==> src/rtl/gap_regex_engine.sv <==
// gap_regex_engine: streaming matcher for  ^PREFIX [gap-class]* SUFFIX
// over a byte stream. An external decoder supplies per-byte class hits;
// this block runs one-hot prefix/suffix chains joined by a gap tracker.
//
// Ports:
//   clk          - clock
//   sod          - start-of-data, async active-high reset of all state
//   en           - a byte is presented this cycle
//   hit_p        - bit i: byte matches prefix class i
//   hit_s        - bit j: byte matches suffix class j
//   gap_ok       - byte belongs to the gap class (not CR, not LF)
//   nl           - byte is LF
//   match        - sticky: at least one match since sod
//   match_pulse  - one cycle per completed suffix
//   match_cnt    - saturating count of completed suffixes
//   first_pos    - byte index (0-based, saturating) of the first match's last byte
module gap_regex_engine #(
  parameter int unsigned P_LEN     = 12,
  parameter int unsigned S_LEN     = 8,
  parameter int unsigned GAP_MAX   = 0,
  parameter int unsigned ANCHORED  = 1,
  parameter int unsigned MULTILINE = 1,
  parameter int unsigned CNT_W     = 16
) (
  input  logic             clk,
  input  logic             sod,
  input  logic             en,
  input  logic [P_LEN-1:0] hit_p,
  input  logic [S_LEN-1:0] hit_s,
  input  logic             gap_ok,
  input  logic             nl,
  output logic             match,
  output logic             match_pulse,
  output logic [CNT_W-1:0] match_cnt,
  output logic [CNT_W-1:0] first_pos
);

  // Suffix chain keeps only the first S_LEN-1 stages; the last stage is the
  // combinational final-byte condition.
  localparam int unsigned SW = (S_LEN > 1) ? S_LEN - 1 : 1;
  localparam int unsigned GW = $clog2(GAP_MAX + 2);
  localparam logic [CNT_W-1:0] CNT_MAX = {CNT_W{1'b1}};

  logic             start_pend_q, start_pend_d;
  logic [P_LEN-1:0] p_q, p_d;
  logic             g_q, g_d;
  logic [GW-1:0]    gcnt_q, gcnt_d;
  logic [SW-1:0]    s_q, s_d;
  logic [CNT_W-1:0] bcnt_q, bcnt_d;
  logic             match_q, match_d;
  logic             pulse_q, pulse_d;
  logic [CNT_W-1:0] mcnt_q, mcnt_d;
  logic [CNT_W-1:0] fpos_q, fpos_d;

  logic start, pdone, gap_open, gap_room, seed, done_n, hit_now;

  // Line-start token, gap window and final-byte detection
  always_comb begin
    start    = start_pend_q | (ANCHORED == 0);
    pdone    = p_q[P_LEN-1];
    gap_open = pdone | g_q;
    // A fresh prefix restarts the gap count, so it always has room for one byte.
    gap_room = (GAP_MAX == 0) | pdone | (gcnt_q < GW'(GAP_MAX));
    seed     = hit_s[0] & gap_open;
    if (S_LEN == 1) begin
      done_n = seed;
    end else begin
      done_n = s_q[SW-1] & hit_s[S_LEN-1];
    end
    hit_now = en & done_n;
  end

  // Next-state for chains, gap tracker and counters
  always_comb begin
    start_pend_d = start_pend_q;
    p_d          = p_q;
    g_d          = g_q;
    gcnt_d       = gcnt_q;
    s_d          = s_q;
    bcnt_d       = bcnt_q;
    match_d      = match_q | hit_now;
    pulse_d      = hit_now;
    mcnt_d       = mcnt_q;
    fpos_d       = fpos_q;
    if (en) begin
      start_pend_d = (MULTILINE != 0) & nl;
      p_d[0] = start & hit_p[0];
      for (int i = 1; i < int'(P_LEN); i++) begin
        p_d[i] = p_q[i-1] & hit_p[i];
      end
      g_d = gap_ok & gap_open & gap_room;
      if (pdone & gap_ok) begin
        gcnt_d = GW'(1);
      end else if (g_q & gap_ok) begin
        gcnt_d = gcnt_q + GW'(1);
      end else begin
        gcnt_d = '0;
      end
      if (S_LEN == 1) begin
        s_d = '0;
      end else begin
        s_d[0] = seed;
        for (int j = 1; j < int'(SW); j++) begin
          s_d[j] = s_q[j-1] & hit_s[j];
        end
      end
      if (bcnt_q != CNT_MAX) begin
        bcnt_d = bcnt_q + CNT_W'(1);
      end
      if (done_n) begin
        if (mcnt_q != CNT_MAX) begin
          mcnt_d = mcnt_q + CNT_W'(1);
        end
        if (!match_q) begin
          fpos_d = bcnt_q;
        end
      end
    end
  end

  // State registers; sod clears everything and arms the line-start token
  always_ff @(posedge clk or posedge sod) begin
    if (sod) begin
      start_pend_q <= 1'b1;
      p_q          <= '0;
      g_q          <= 1'b0;
      gcnt_q       <= '0;
      s_q          <= '0;
      bcnt_q       <= '0;
      match_q      <= 1'b0;
      pulse_q      <= 1'b0;
      mcnt_q       <= '0;
      fpos_q       <= '0;
    end else begin
      start_pend_q <= start_pend_d;
      p_q          <= p_d;
      g_q          <= g_d;
      gcnt_q       <= gcnt_d;
      s_q          <= s_d;
      bcnt_q       <= bcnt_d;
      match_q      <= match_d;
      pulse_q      <= pulse_d;
      mcnt_q       <= mcnt_d;
      fpos_q       <= fpos_d;
    end
  end

  assign match       = match_q;
  assign match_pulse = pulse_q;
  assign match_cnt   = mcnt_q;
  assign first_pos   = fpos_q;

endmodule

==> config.mk <==
export PLATFORM = ihp-sg13g2
export DESIGN_NAME = gap_regex_engine
export DESIGN_NICKNAME = d
export VERILOG_FILES = /design/src/rtl/gap_regex_engine.sv
export SDC_FILE = /design/constraint.sdc
export NUM_CORES = 1
export LEC_CHECK = 0
export BUFFER_PORTS_ARGS = -buffer_cell sg13g2_buf_2
export CAP_MARGIN = 20
export CORE_MARGIN = 20
export CORE_UTILIZATION = 41
export DETAILED_ROUTE_END_ITERATION = 8
export GPL_TIMING_DRIVEN = 0
export REMOVE_ABC_BUFFERS = 1
export SKIP_LAST_GASP = 1
export SYNTH_ARGS = -nofsm -noshare
export SYNTH_HDL_FRONTEND = slang
export SYNTH_SLANG_ARGS = --single-unit
==> constraint.sdc <==
create_clock -name clk -period 2.05 [get_ports clk]
set_input_delay 0.1025 -clock clk [delete_from_list [all_inputs] [get_ports clk]]
set_output_delay 0.1025 -clock clk [all_outputs]
set_load 0.05 [all_outputs]
Word-level counts from Yosys, hierarchy flattened

Cells that the tools add are included.

Register bits after elaboration: 71
Bits of input ports: 25
Output and inout port bits: 34
Word-level logic and storage cells: 41

$add $sub $neg: 2
Eq/ne operators: 2
Bitwise gates (word level): 25
Reduce and logical (&&, ||, !) cells: 3

Operator list:

| kind                                                            | count |
|---|---|
| 16-bit by 1-bit adder with 16-bit output, second input constant | 2 |
| 16-bit != test, second input constant                           | 2 |
| 1-bit AND                                                       | 22 |
| 3-bit AND reduction                                             | 2 |
| 1-bit OR                                                        | 2 |
| 2-bit AND reduction                                             | 1 |
| 1-bit inverter                                                  | 1 |

Longest topological paths before layout

Depth in word-level cells: 3
Mapped depth: 6
Mapped depth without buffers: 5

Worst setup path after synthesis

OpenSTA, ideal clock, no wires.

Path kind: register to register
Start: reg mcnt_q[6] (netlist: match_cnt[6])
End: reg mcnt_q[12] (netlist: match_cnt[12])
Library setup time: 0.121 ns
Data arrival time: 1.154 ns
Required time: 1.929 ns
Setup slack: 0.774 ns
Stages on the path, launching flop included: 5
Buffers on the path: 0
Period minus slack after synthesis: 1.276 ns
Path through: dfrbpq_1 > nand4_1 > nor4_2 > nand4_1 > mux2_1

Longest elaborated chain between the ends: 2
Elaborated cells between the ends (all ways): 3
Classes of those cells: 1 x add/sub; 1 x eq/ne; 1 x reduce/logical

RTL lines:

| what                                                                             | RTL line | text |
|---|---|---|
| start: declaration                                                               | 52       | `logic [CNT_W-1:0] mcnt_q, mcnt_d;` |
| start signal: assignment                                                         | 143      | `mcnt_q <= mcnt_d;` |
| branches (longest 2 deep; another with 16-bit by 1-bit adder with 16-bit output) | --       |  |

Parallel ways; which one is timed is not known.
A chain may end at the register's enable or synchronous reset.

Worst setup path in the final report

Start: reg s_q[6]
End: reg fpos_q[8] (netlist: first_pos[8])

Longest elaborated chain between the ends: 2

RTL lines:

| what                          | RTL line | text |
|---|---|---|
| start: declaration            | 48       | `logic [SW-1:0] s_q, s_d;` |
| start signal: assignment      | 128      | `s_q <= '0;` |
| start signal: assignment      | 139      | `s_q <= s_d;` |
| 1-bit AND                     | 68       | `done_n = s_q[SW-1] & hit_s[S_LEN-1];` |
| 3-bit AND reduction (no line) | --       |  |
| end signal: assignment        | 144      | `fpos_q <= fpos_d;` |
| end: declaration              | 53       | `logic [CNT_W-1:0] fpos_q, fpos_d;` |

No other way between the ends.

==> run summary <==
Outcome -> complete, but fails checks
Violations in the final reports -> max-fanout violations
Share of final-layout standard cells stronger than drive strength 1 -> 19.8%
Family with the most delay on the worst path -> buffers and inverters
Final cycle utilization of the critical path -> 74.8%
Detailed Routing Iterations Pass 1 -> 4
Most common cell type on the critical path -> buf_1
Via/cell ratio -> 5.82
Most used cells in the layout excluding fill and tap cells -> dfrbpq_1, buf_2, inv_1
Chip height -> 156 µm
Pins over their fanout limit -> 1
Master of the slowest instance on the critical path -> buf_1
Part of the total power dissipated in combinational logic -> 6.3%
Placed instance area -> 6150 µm²
Max-slew violations -> 0
Fraction of power spent switching nets -> 17.1%
Total number of clock tree sinks -> 71
Total of flip-flops plus latches after synthesis -> 71
CTS Root Buffer Type -> buf_4
Final std cell area, no fill -> 6940 µm²
Rows -> 30
Die outline area -> 24,400 µm²
DR vias -> 2,322
Type of the worst min-delay path -> in2reg
Internal power summed over all cells -> 2.68 mW
First-pass GRT wire length -> 15,400 µm
Endpoint kind of the worst setup timing path -> register
Clock buffer count from CTS -> 17
Drt first-iter violations -> 149
Number of placed cells counting well taps -> 352
Port Buf Inserts -> 58
Final weighted congestion in routability-driven placement -> 0.475
Worst EP required -> 2.26 ns
Tightest slew margin relative to the limit -> 85.5%
Multi-input logic area -> 1850 µm²
Worst-path maximum fanout -> 8
Die X -> 156 µm
Synthesis-to-layout area growth -> 25.0%
Max-Cap Viols -> 0
Post-route DRC -> 0
Core region area -> 13,200 µm²
Kind of critical path -> reg2reg
Net switching power of the design -> 0.552 mW
Synthesis Warnings -> 1
Clock Tree Buf Depth -> 2
Part of the Yosys area used for sequential elements -> 62.7%
Startpoint types -> register
Time the worst path needs with I/O delays and setup -> 1.53 ns
Final setup viols -> 0
Share of total power in the clock network -> 30.3%
Count of filler cells inserted in the layout -> 730
Library cells used by synthesis -> 28
Largest area contributor in the netlist -> dfrbpq_1
Fmax -> 652 MHz
Total power -> 3.23 mW
Most common library cell in the layout ignoring fill and taps -> dfrbpq_1
Antenna violations before repair -> 0
Number of inserted diodes -> 0
Number of primary I/O pins -> 59
CP bufs+invs -> 2
Non-filler cells, final -> 399
RSZ-0062 raised after global routing -> no
Worst hold slack after final layout -> 0.0653 ns
Worst clock skew on the final layout -> 0.00333 ns
WL/cell -> 24.8 µm
Maximum number of pins on one net before global-route repair -> 17
Netlist area before placement -> 5550 µm²
Top area cells in the synthesized netlist -> dfrbpq_1, mux2_1, nand3_1, o21ai_1, a21oi_1
End-of-flow core utilization -> 52.7%
Highest ir drop seen on vdd -> 0.00340 V
Area share of the largest cell type after synthesis -> 62.7%
Arrival time at the worst endpoint -> 1.74 ns
Worst-skew pair later-pin latency -> 0.33 ns
HPWL after DPL -> 7150 µm
Final Hold Viols -> 0
Cells along the critical path -> nand3_1 > nor2_2 > buf_1 > buf_1 > mux2_1
Clock tree from TritonCTS -> done
Total routing usage reported by global routing -> 5.77%
Final sum of negative setup slack -> 0 ns
Post-route worst setup slack -> 0.517 ns
Number of global-route vias before repair -> 2,355
# nets final -> 417
Post CTS Setup Buffer Count -> 0
Initial Utilization -> 42.1%
Pwr/cell area -> 465 nW/µm²
Post-Synthesis Mean Instance Area -> 19.9 µm²
Tapcells inserted -> 0
ANT nets after route -> 0
Register share of total power -> 63.4%
Cell leakage power -> 432 nW
Wire length reported by the detailed router -> 9910 µm
Gr ovfl total -> 0
Sequential cell area -> 3480 µm²
Synthesized instance count -> 279
Post-Place Worst Slack -> 0.219 ns
Maximum single-stage delay on the critical path -> 0.29 ns
H-tree depth -> 4
Clock-pin slew on the worst setup and hold paths -> 0.03 ns
Slew of the pin with the lowest slew margin -> 0.363 ns
[flip-flops by register name, summed over array words and instances (netlist names)]
name	cells
bcnt_q	16
match	1
match_pulse	1
first_pos	16
match_cnt	16
g_q	1
s_q	7
p_q	12
start	1
[power groups by stage]
stage / sequential [mW] / clock [mW] / combinational (mW)
floorplan: 2.08 / 0 / 0.0798
global placement: 2.07 / 0 / 0.167
detailed placement: 2.07 / 0 / 0.178
CTS: 2.05 / 1.01 / 0.205
global route: 2.06 / 1.06 / 0.223
finish: 2.05 / 0.978 / 0.203
[routing by layer]
metal / global-route usage (%) / vias up / wire length, µm
Metal4: 0 / 0 / 79
Metal1: - / 1259 / -
Metal3: 9.04 / 22 / 4330
Metal2: 14.7 / 1041 / 5500
Metal5: 0 / - / 0
[final cells by class]
type	count	share of cell area, %
Sequential cell	71	50.1
Clock inverter	9	0.706
Inverter	27	2.14
Multi-Input combinational cell	175	26.6
Clock buffer	17	5.65
Timing Repair Buffer	100	14.7
[final timing paths]
path / cells past startpoint / endpoint / slack, ns / start
max: 5 / first_pos[8] / 0.52 / s_q[6]
min: 4 / p_q[5] / 0.07 / en
max reg2reg: 5 / first_pos[8] / 0.52 / s_q[6]
min reg2reg: 2 / g_q / 0.29 / g_q
max in group asynchronous: 5 / p_q[5] / 1.31 / sod
min in group asynchronous: 3 / p_q[4] / 0.17 / sod
[tightest hold or removal path, delay by kind of cell]
kind / cells / cell delay (ns)
buffers and inverters: 2 / 0.16
and+or+nand+nor: 1 / 0.05
AOI/OAI and AO/OA: 1 / 0.04
[logic make-up (layout without fill, tap and decap cells)]
| group | after synthesis | after routing | share of synthesized area, % |
|---|---|---|---|
| simple gates | 104 | 104 | 17.4 |
| flops | 71 | 71 | 62.7 |
| compound gates | 42 | 42 | 6.90 |
| buf+inv | 33 | 153 | 4.05 |
| mux | 22 | 22 | 7.19 |
| xor+xnor | 7 | 7 | 1.83 |
[Yosys cell counts]
cell type  count
a21oi_1       19
xor2_1         2
nor3_2         1
nand2b_1       7
and2_1         4
nor3_1         3
xnor2_1        5
mux2_1        22
nand2_1       12
dfrbpq_1      71
nand4_1       12
nor4_1         4
and3_1         1
nor2_2         1
nand3_1       27
buf_8          2
and4_1         2
o21ai_1       22
nor4_2         1
nor2_1        19
a22oi_1        1
nand3b_1       2
or3_1          1
nor2b_1        6
inv_2          1
buf_1          4
or2_1          1
inv_1         26
[repair_timing]
action,in CTS,in global routing
hold endpoints to repair,21,0
setup endpoints to repair,0,0
resized for setup,0,0
hold buffers,21,0
Note: power is estimated with default switching activity, not from simulation.
